--- config.mk ---
export PLATFORM = ihp-sg13g2
export DESIGN_NAME = mem_port_arbiter
export DESIGN_NICKNAME = d
export VERILOG_FILES = /design/src/rtl/mem_port_arbiter.sv
export SDC_FILE = /design/constraint.sdc
export NUM_CORES = 1
export LEC_CHECK = 0
export BUFFER_PORTS_ARGS = -buffer_cell sg13g2_buf_2
export CAP_MARGIN = 0
export CORE_MARGIN = 22
export CORE_UTILIZATION = 53
export DETAILED_ROUTE_END_ITERATION = 6
export GPL_ROUTABILITY_DRIVEN = 0
export GPL_TIMING_DRIVEN = 1
export PLACE_DENSITY_LB_ADDON = 0.2
export SKIP_LAST_GASP = 1
export SLEW_MARGIN = 20
export SYNTH_ARGS = -nofsm -noshare
export SYNTH_HDL_FRONTEND = slang
export SYNTH_SLANG_ARGS = --single-unit
--- constraint.sdc ---
create_clock -name clk -period 1.5 [get_ports clk]
set_clock_uncertainty 0.1 [all_clocks]
set_input_delay 0.3 -clock clk [delete_from_list [all_inputs] [get_ports clk]]
set_output_delay 0.3 -clock clk [all_outputs]
set_load 0.005 [all_outputs]
--- src/rtl/mem_port_arbiter.sv ---
// Two-requester arbiter (fetch / load-store) onto a single shared memory port.
// Define ARB_ROUND_ROBIN_EN for round-robin contention; default is fixed priority to requester 1.
module mem_port_arbiter #(
  parameter int ADDR_W     = 17,
  parameter int RD_LATENCY = 2
) (
  input  logic              clk,
  input  logic              rstn,
  input  logic              order0,
  input  logic              order1,
  input  logic              io0,
  input  logic              io1,
  input  logic [ADDR_W-1:0] addr0,
  input  logic [ADDR_W-1:0] addr1,
  input  logic [31:0]       wdata0,
  input  logic [31:0]       wdata1,
  input  logic [3:0]        wstrb0,
  input  logic [3:0]        wstrb1,
  output logic              accepted0,
  output logic              accepted1,
  output logic              accessed0,
  output logic              accessed1,
  output logic [31:0]       rdata0,
  output logic [31:0]       rdata1,
  output logic [ADDR_W-1:0] a_mem,
  output logic [31:0]       sd_mem,
  input  logic [31:0]       ld_mem,
  output logic [3:0]        mem_write_flag,
  output logic              mem_read_flag
);

  typedef enum logic [1:0] {S_IDLE, S_ISSUE, S_WAIT, S_DONE} state_t;

  state_t              r_state;
  logic                r_grant;
  logic [2:0]          r_cnt;
  logic                r_pend0, r_pend1;
  logic                r_io0, r_io1;
  logic [ADDR_W-1:0]   r_addr0, r_addr1;
  logic [31:0]         r_wdata0, r_wdata1;
  logic [3:0]          r_wstrb0, r_wstrb1;

  logic                w_cap0, w_cap1, w_clr0, w_clr1;
  logic                w_arb, w_launch, w_ngrant, w_gio, w_complete;
  logic                w_nio;
  logic [ADDR_W-1:0]   w_naddr;
  logic [31:0]         w_nwdata;
  logic [3:0]          w_nwstrb;

  // The requester being completed in DONE may immediately queue its next order.
  assign w_clr0 = (r_state == S_DONE) && !r_grant;
  assign w_clr1 = (r_state == S_DONE) &&  r_grant;
  assign w_cap0 = order0 && (!r_pend0 || w_clr0);
  assign w_cap1 = order1 && (!r_pend1 || w_clr1);

`ifdef ARB_ROUND_ROBIN_EN
  logic r_ptr;
  assign w_arb = (r_pend0 && r_pend1) ? r_ptr : r_pend1;

  always_ff @(posedge clk or negedge rstn) begin
    if (!rstn) begin
      r_ptr <= 1'b0;
    end else if (r_state == S_IDLE && w_launch) begin
      r_ptr <= ~w_arb;
    end
  end
`else
  assign w_arb = r_pend1;
`endif

  // DONE hands the port straight to the other requester if it is waiting.
  assign w_launch = ((r_state == S_IDLE) && (r_pend0 || r_pend1)) ||
                    ((r_state == S_DONE) && (r_grant ? r_pend0 : r_pend1));
  assign w_ngrant = (r_state == S_DONE) ? ~r_grant : w_arb;
  assign w_nio    = w_ngrant ? r_io1    : r_io0;
  assign w_naddr  = w_ngrant ? r_addr1  : r_addr0;
  assign w_nwdata = w_ngrant ? r_wdata1 : r_wdata0;
  assign w_nwstrb = w_ngrant ? r_wstrb1 : r_wstrb0;
  assign w_gio    = r_grant  ? r_io1    : r_io0;

  assign w_complete = ((r_state == S_ISSUE) && (w_gio || RD_LATENCY == 1)) ||
                      ((r_state == S_WAIT)  && (r_cnt == 3'(RD_LATENCY - 1)));

  always_ff @(posedge clk or negedge rstn) begin
    if (!rstn) begin
      r_pend0 <= 1'b0;
      r_pend1 <= 1'b0;
    end else begin
      if (w_cap0)      r_pend0 <= 1'b1;
      else if (w_clr0) r_pend0 <= 1'b0;
      if (w_cap1)      r_pend1 <= 1'b1;
      else if (w_clr1) r_pend1 <= 1'b0;
    end
  end

  always_ff @(posedge clk) begin
    if (w_cap0) begin
      r_io0    <= io0;
      r_addr0  <= addr0;
      r_wdata0 <= wdata0;
      r_wstrb0 <= wstrb0;
    end
    if (w_cap1) begin
      r_io1    <= io1;
      r_addr1  <= addr1;
      r_wdata1 <= wdata1;
      r_wstrb1 <= wstrb1;
    end
  end

  always_ff @(posedge clk or negedge rstn) begin
    if (!rstn) begin
      r_state        <= S_IDLE;
      r_grant        <= 1'b0;
      r_cnt          <= 3'd0;
      accepted0      <= 1'b0;
      accepted1      <= 1'b0;
      accessed0      <= 1'b0;
      accessed1      <= 1'b0;
      rdata0         <= 32'd0;
      rdata1         <= 32'd0;
      a_mem          <= '0;
      sd_mem         <= 32'd0;
      mem_write_flag <= 4'd0;
      mem_read_flag  <= 1'b0;
    end else begin
      accepted0      <= 1'b0;
      accepted1      <= 1'b0;
      accessed0      <= 1'b0;
      accessed1      <= 1'b0;
      mem_write_flag <= 4'd0;
      mem_read_flag  <= 1'b0;

      if (w_launch) begin
        r_state        <= S_ISSUE;
        r_grant        <= w_ngrant;
        accepted0      <= !w_ngrant;
        accepted1      <=  w_ngrant;
        a_mem          <= w_naddr;
        sd_mem         <= w_nwdata;
        mem_write_flag <= w_nio ? w_nwstrb : 4'd0;
        mem_read_flag  <= !w_nio;
      end else if (w_complete) begin
        r_state   <= S_DONE;
        accessed0 <= !r_grant;
        accessed1 <=  r_grant;
        if (!w_gio) begin
          if (r_grant) rdata1 <= ld_mem;
          else         rdata0 <= ld_mem;
        end
      end else if (r_state == S_ISSUE) begin
        r_state <= S_WAIT;
        r_cnt   <= 3'd1;
      end else if (r_state == S_WAIT) begin
        r_cnt <= r_cnt + 3'd1;
      end else if (r_state == S_DONE) begin
        r_state <= S_IDLE;
      end
    end
  end

endmodule

==> impl_metrics.json, run 1 <==
{
  "status": "finished clean",
  "grt_usage": 0.08417,
  "die_x_um": 229.2,
  "initial_core_util": 0.5423,
  "wl_metal2_um": 16950,
  "antenna_found_initial": 0,
  "worstSetupPathType": "reg -> reg",
  "clock_latency_ns": 0.28,
  "fill_cells": 1444,
  "via_per_inst": 5.348,
  "nets": 1203,
  "dr.pass1.iters": 4,
  "clkSinkCount": 238,
  "cts_made_buffers": 39,
  "drtIter0Drc": 169,
  "required_ns": 1.57,
  "cts_tree": "done",
  "yosysWarnings": 1,
  "seq_area_frac_synth": 0.6412,
  "overflow": 0,
  "drtAntennaViolNets": 0,
  "antenna_cells": 0,
  "rows": 48,
  "wire_per_inst_um": 31.94,
  "grt_pass1_wl_um": 49470,
  "synthMuxAreaShare": 0.2743,
  "post-route-min-period_ns": 1.429,
  "grt_pass1_vias": 6535,
  "dieArea_um2": 52540,
  "critPathMaxFanout": 7,
  "core-area_um2": 33530,
  "power_per_cell_area_nw_per_um2": 1191,
  "rsz0062_at_grt": "no",
  "cts_hold_buf": 0,
  "hold_viol": 0,
  "routed_wl_um": 33860,
  "syn_inst": 611,
  "multi_input_area_um2": 5534,
  "synthesis.area_um2": 18180,
  "grt_max_degree": 9,
  "place_area_um2": 21190,
  "tap_cells": 0,
  "seqCellArea_um2": 11660,
  "rrSetupSlack_ns": 0.07,
  "max_freq_mhz": 699.9,
  "synth_compound_area_frac": 0.01038,
  "numPortBuffers": 265,
  "cts_buffer_depth": 3,
  "critPathLaunchType": "flop",
  "maxCapViolations": 0,
  "fin_crit_sh": 0.9525,
  "h-tree-depth": 3,
  "synth_area_per_cell_um2": 29.76,
  "yosys_register_bits": 238,
  "leakagePower_nw": 863.5,
  "finalSetupTns_ns": 0,
  "path_clk_slew_ns": 0.03,
  "ir_worst_vdd_mv": 18.58,
  "drv_fanout": 0,
  "ys.flop_type": "dfrbpq_1",
  "ys_types": 34,
  "floorplan.io_pins": 266,
  "synth_xor_area_frac": 0.0007982,
  "final-setup-viol-count": 0,
  "cts_setup_buffers": 0,
  "crit_path_end_kind": "flop",
  "synth-simple-area-share": 0.01886,
  "clk_root_buffer_cell": "buf_8",
  "dp.final_hpwl_um": 27270,
  "drv_slew": 0,
  "worst_slew_pin_slew_ns": 0.2330,
  "drive_above_1_share": 0.3425,
  "hp-class": "in -> reg",
  "postLayoutCellArea_um2": 22870,
  "synth_comb_area_leader": "multiplexers",
  "cp.arrival_ns": 1.50,
  "syn_to_final_growth_pct": 25.76,
  "drcViolationCount": 0,
  "slew_headroom": 0.9071,
  "dr_wl_metal3_um": 16720,
  "die_y_um": 229.2,
  "vias": 5669,
  "dr_wl_metal4_um": 195
}
metrics by stage:
stage / util / hold WS (ns) / total power, mW / worst slack, ns / std cells
2_1_floorplan: - / 0.1738 / 20.11 / 0.2846 / 718
3_3_place_gp: 0.6318 / 0.1966 / 21.91 / 0.1532 / 1017
3_5_place_dp: 0.6320 / 0.2053 / 22.09 / 0.09691 / 1018
4_1_cts: 0.6818 / 0.06188 / 27.44 / 0.07239 / 1060
5_1_grt: 0.6820 / 0.06274 / 28.40 / 0.003727 / 1060
6_report: 0.6820 / 0.08415 / 27.23 / 0.07132 / 1060
path summary, 6_finish.rpt:
| kind | startpoint | to | depth (start not counted) |
|---|---|---|---|
| max reg2reg | r_state[1] | rdata1[0] | 5 |
| max in group asynchronous | rstn | mem_write_flag[2] | 4 |
| min | order0 | r_pend0 | 2 |
| min reg2reg | r_wstrb0[1] | mem_write_flag[1] | 2 |
| max | r_state[1] | rdata1[0] | 5 |
| min in group asynchronous | rstn | rdata0[25] | 2 |
power by group:
group | switching, mW | internal [mW]
clock | 1.79 | 3.54
sequential | 1.13 | 13.1
combinational | 2.63 | 5.06
sequential cells by signal (all words and copies together) (netlist names), 2 cells and up:
signal and flops:
r_wdata0 32, r_wdata1 32, rdata0 32, rdata1 32, sd_mem 32, a_mem 17
r_addr0 17, r_addr1 17, mem_write_flag 4, r_wstrb0 4, r_wstrb1 4, r_cnt 3
r_state 2
placed cells by master, fill, tap and decap left out, types with 9 or more instances in the layout:
cell	count
buf_8	21
mux2_1	265
dfrbpq_1	238
buf_2	292
a21oi_1	10
buf_16	32
mux2_2	9
nand3_1	12
tiehi	108
buf_1	32
synth_stat cells, types with 2 or more instances:
cell type  count  area share
mux2_1       265        0.26
dfrbpq_1     238        0.64
buf_8         23       0.030
nand3_1       12      0.0060
a21oi_1       10      0.0050
mux2_2         9      0.0099
buf_16         7       0.017
buf_4          5      0.0040
inv_1          5      0.0015
o21ai_1        5      0.0025
nor2_1         4      0.0016
and2_1         3      0.0015
buf_1          2     0.00080
nand2_1        2     0.00080
nand2b_1       2      0.0010
layer usage:
metal   vias to the layer above  global-route usage  share of wire
Metal3                       28              0.1489           0.49
Metal4                        0           0.0006792         0.0058
Metal1                     3161                   -              -
Metal5                        -                   0              0
Metal2                     2480              0.1914           0.50
worst max-delay path, cell delays in order (launching register included):
cell and delay, ns:
dfrbpq_1 0.22, buf_1 0.17, nand3_1 0.16, or3_1 0.28, buf_1 0.21, mux2_1 0.17
cell families after synthesis:
| family | count (synthesis) |
|---|---|
| flops | 238 |
| other cells | 1 |
| simple gates | 35 |
| mux | 274 |
| compound gates | 19 |
| buf+inv | 43 |
| xor+xnor | 1 |
area by class of cell:
class	count	area share
Clock buffer	41	0.07275
Clock inverter	1	0.0003174
Inverter	5	0.001190
Multi-Input combinational cell	329	0.2420
Sequential cell	238	0.5098
Tie cell	108	0.03427
Timing Repair Buffer	338	0.1396
repair_timing:
action                                  4_1_cts  5_1_grt
endpoints found under the setup margin        0       14
resized for setup                             0        2
endpoints found under the hold margin         0        0
Power figures use the tool's default switching activity.
==> inputs of run 2 (changes only) <==
- clock period: 1.5 -> 1.6 ns (I/O delays scaled with it)
==> impl_metrics.json, run 2 (synthesis results as in run 1) <==
{
  "dp.final_hpwl_um": 27370,
  "overflow": 0,
  "grt_pass1_vias": 6580,
  "rows": 48,
  "leakagePower_nw": 866.1,
  "die_y_um": 229.2,
  "slew_headroom": 0.8939,
  "finalSetupTns_ns": 0,
  "busiest_layer": "Metal2",
  "slowest_stage": "or3_1",
  "wire_per_inst_um": 31.58,
  "maxCapViolations": 0,
  "path_cells": "buf_1 -> nor3_2 -> nand3_1 -> or3_1 -> buf_1 -> mux2_1",
  "r2r-end": "rdata1[29]",
  "drv_fanout": 0,
  "hp-start": "order1",
  "max_freq_mhz": 680.7,
  "worst_slack_ns": 0.1309,
  "share_comb_of_total_power": 0.278,
  "nets": 1206,
  "hp-class": "in -> reg",
  "drtIter0Drc": 164,
  "seq_power_share": 0.525,
  "initial_core_util": 0.5423,
  "die_x_um": 229.2,
  "ir_worst_vdd_mv": 11.74,
  "critPathLaunchType": "flop",
  "ff2ff_path_depth": 6,
  "vias": 5642,
  "critPathMaxStageDelay_ns": 0.28,
  "rsz0062_at_grt": "no",
  "drtAntennaViolNets": 0,
  "dr.pass1.iters": 4,
  "final_cell_mix": "284 x buf_2, 265 x mux2_1, 238 x dfrbpq_1",
  "drive_above_1_share": 0.3302,
  "post-place-cells": 1021,
  "routed_wl_um": 33570,
  "cp_top_family": "simple AND/OR/NAND/NOR gates",
  "grt_max_degree": 9,
  "grtUsagemetal2": 0.1929,
  "numPortBuffers": 265,
  "cts_buffer_depth": 3,
  "timing.rr.start": "r_state[0]",
  "antenna_found_initial": 0,
  "cts_setup_buffers": 0,
  "crit_top_cell": "buf_1",
  "status": "finished clean",
  "clock_latency_ns": 0.29,
  "clkSinkCount": 238,
  "whs_path_depth": 2,
  "fin_cells": 1063,
  "p_sw_mw": 5.139,
  "crit_path_end_kind": "flop",
  "p_clk_frac": 0.197,
  "total_power_mw": 25.34,
  "grt_use_metal4": 0,
  "worst_slew_pin_slew_ns": 0.2661,
  "worstSetupPathType": "reg -> reg",
  "dieArea_um2": 52540,
  "cts_hold_buf": 0,
  "power_per_cell_area_nw_per_um2": 1112,
  "h-tree-depth": 3,
  "final-setup-viol-count": 0,
  "drcViolationCount": 0,
  "swShare": 0.2028,
  "drv_slew": 0,
  "cp.arrival_ns": 1.54,
  "cts_made_buffers": 39,
  "p_int_mw": 20.20,
  "post-place-ws_ns": 0.1375,
  "grt_pass1_wl_um": 48640,
  "antenna_cells": 0,
  "clk_root_buffer_cell": "buf_8",
  "post-route-min-period_ns": 1.469,
  "cts_tree": "done",
  "min_to": "r_pend1",
  "tap_cells": 0,
  "grt_usage": 0.08339,
  "path_buf_inv": 2,
  "layout_commonest_cell": "buf_2",
  "required_ns": 1.67,
  "core-area_um2": 33530,
  "hold_viol": 0,
  "path_clk_slew_ns": 0.02,
  "floorplan.io_pins": 266,
  "fin_crit_sh": 0.9182,
  "syn_to_final_growth_pct": 25.29,
  "via_per_inst": 5.308,
  "use_metal3": 0.1454,
  "cts_resized": 0,
  "rrSetupSlack_ns": 0.13,
  "critPathMaxFanout": 8
}
[run 2: changes by cell type in the layout (fill, tap and decap cells not counted), sizes merged]
| cell | before | now |
|---|---|---|
| buf | 379 | 382 |
[run 2: layout make-up]
cell class / count / area, µm²
Clock buffer: 41 / 1664
Clock inverter: 1 / 7.258
Fill cell: 1447 / 10750
Inverter: 5 / 27.22
Multi-Input combinational cell: 329 / 5534
Sequential cell: 238 / 11660
Tie cell: 108 / 783.8
Timing Repair Buffer: 341 / 3108
[run 2: routing by layer]
layer   vias to the layer above  wire length (µm)
Metal5                        -                 0
Metal4                        0                28
Metal3                        8             16530
Metal2                     2469             17020
Metal1                     3165                 -
[run 2: worst max path at each step]
stage / from / end / slack [ns] / cells past startpoint
6_report: r_state[0] / rdata1[29] / 0.13 / 6
5_1_grt: r_state[0] / rdata1[13] / 0.05 / 6
4_1_cts: r_state[0] / rdata1[29] / 0.13 / 6
3_5_place_dp: r_state[0] / rdata1[24] / 0.14 / 6
3_3_place_gp: r_state[0] / rdata1[25] / 0.17 / 6
2_1_floorplan: r_state[0] / sd_mem[2] / 0.38 / 7
[run 2: power by group through the flow]
stage / Sequential, mW / Combinational, mW / Clock, mW
floorplan: 13.0 / 5.81 / 0
global placement: 13.4 / 7.04 / 0
detailed placement: 13.4 / 7.16 / 0
CTS: 13.4 / 7.16 / 5.05
global route: 13.6 / 7.66 / 5.26
finish: 13.3 / 7.05 / 4.99
[run 2: through the flow]
stage | hold WS, ns | cell area (µm²) | utilization
4_1_cts | 0.07766 | 22780 | 0.6795
3_5_place_dp | 0.1992 | 21110 | 0.6297
2_1_floorplan | 0.1738 | 18960 | -
6_report | 0.09987 | 22780 | 0.6795
5_1_grt | 0.08083 | 22780 | 0.6795
3_3_place_gp | 0.1958 | 21110 | 0.6297
==> inputs of run 3 (changes only) <==
- CORE_MARGIN: 22 -> 17
==> impl_metrics.json, run 3 (synthesis results as in run 1) <==
{
  "routed_wl_um": 32400,
  "crit_path_end": "r_wdata0[10]",
  "wire_per_inst_um": 30.48,
  "cts_setup_buffers": 0,
  "clock_latency_ns": 0.29,
  "hp-class": "in -> reg",
  "r2r-end": "r_wdata0[10]",
  "hold_viol": 0,
  "antenna_found_initial": 0,
  "numPortBuffers": 265,
  "antenna_cells": 0,
  "drv_fanout": 0,
  "cts_resized": 0,
  "rrSetupSlack_ns": 0.17,
  "post-place-ws_ns": 0.1655,
  "busiest_layer": "Metal2",
  "timing.rr.start": "r_grant",
  "cp_top_family": "simple AND/OR/NAND/NOR gates",
  "cts_made_buffers": 39,
  "fin_cells": 1063,
  "cts_hold_buf": 0,
  "final_cell_mix": "274 x buf_2, 265 x mux2_1, 238 x dfrbpq_1",
  "cts_tree": "done",
  "tap_cells": 0,
  "clkSinkCount": 238,
  "worst_slew_pin_slew_ns": 0.2750,
  "cts_buffer_depth": 3,
  "grtUsagemetal2": 0.2071,
  "max_freq_mhz": 699.3,
  "post-place-cells": 1021,
  "worst_slack_ns": 0.1700,
  "critPathMaxStageDelay_ns": 0.29,
  "crit_path_end_kind": "flop",
  "nets": 1206,
  "initial_core_util": 0.5423,
  "vias": 5734,
  "h-tree-depth": 3,
  "postLayoutCellArea_um2": 22810,
  "floorplan.io_pins": 266,
  "maxCapViolations": 0,
  "grt_use_metal4": 0,
  "use_metal3": 0.1516,
  "critPathMaxFanout": 8,
  "rsz0062_at_grt": "no",
  "dr.pass1.iters": 4,
  "drv_slew": 0,
  "grt_usage": 0.08833,
  "worstSetupPathType": "reg -> reg",
  "path_buf_inv": 1,
  "slowest_stage": "buf_1",
  "drtAntennaViolNets": 0,
  "cp.arrival_ns": 1.50,
  "via_per_inst": 5.394,
  "layout_commonest_cell": "buf_2",
  "slew_headroom": 0.8903,
  "drcViolationCount": 0,
  "status": "finished clean",
  "ir_worst_vdd_mv": 13.62,
  "whs_ns": 0.09246,
  "leakagePower_nw": 866.1,
  "required_ns": 1.67,
  "power_per_cell_area_nw_per_um2": 1111,
  "post-route-min-period_ns": 1.430,
  "fin_crit_sh": 0.8937,
  "hp-start": "order1",
  "final-setup-viol-count": 0,
  "grt_pass1_wl_um": 48380,
  "die_y_um": 219.2,
  "dp.final_hpwl_um": 25890,
  "ff2ff_path_depth": 5,
  "grt_max_degree": 9,
  "critPathLaunchType": "flop",
  "place_area_um2": 21140,
  "syn_to_final_growth_pct": 25.43,
  "overflow": 0,
  "core-area_um2": 33530,
  "dieArea_um2": 48060,
  "cp-startpoint": "r_grant",
  "rows": 48,
  "path_cells": "nand3b_1 -> nand2_1 -> and2_1 -> buf_1 -> mux2_1",
  "path_depth": 5,
  "clk_root_buffer_cell": "buf_8",
  "drive_above_1_share": 0.3217,
  "drtIter0Drc": 211,
  "grt_pass1_vias": 6621,
  "path_clk_slew_ns": 0.03,
  "die_x_um": 219.2,
  "finalSetupTns_ns": 0
}
-- run 3: per-layer routing --
metal   vias to the layer above  wire [µm]
Metal5                        -          0
Metal3                       16      15110
Metal4                        0         68
Metal2                     2542      17220
Metal1                     3176          -
-- run 3: how the worst min path moves through the flow --
stage / endpoint / slack, ns / depth (start not counted)
6_report: r_pend1 / 0.09 / 2
4_1_cts: r_pend1 / 0.07 / 2
2_1_floorplan: mem_write_flag[2] / 0.17 / 2
5_1_grt: r_pend1 / 0.07 / 2
3_5_place_dp: mem_write_flag[2] / 0.20 / 2
3_3_place_gp: mem_write_flag[2] / 0.19 / 2
-- run 3: where the power goes --
group	total (mW)	internal (mW)	switching, mW
logic	7.03	4.63	2.40
clock network	4.99	3.31	1.68
registers	13.3	12.3	1.07
-- run 3: metrics by stage --
| stage | utilization | total power [mW] |
|---|---|---|
| 6_report | 0.6802 | 25.35 |
| 5_1_grt | 0.6802 | 26.44 |
| 4_1_cts | 0.6802 | 25.55 |
| 3_5_place_dp | 0.6304 | 20.52 |
| 3_3_place_gp | 0.6304 | 20.37 |
| 2_1_floorplan | - | 18.85 |
-- run 3: final cells by class --
type	count	area, µm²
Clock buffer	41	1664
Clock inverter	1	7.258
Fill cell	1444	10720
Inverter	5	27.22
Multi-Input combinational cell	329	5534
Sequential cell	238	11660
Tie cell	108	783.8
Timing Repair Buffer	341	3133
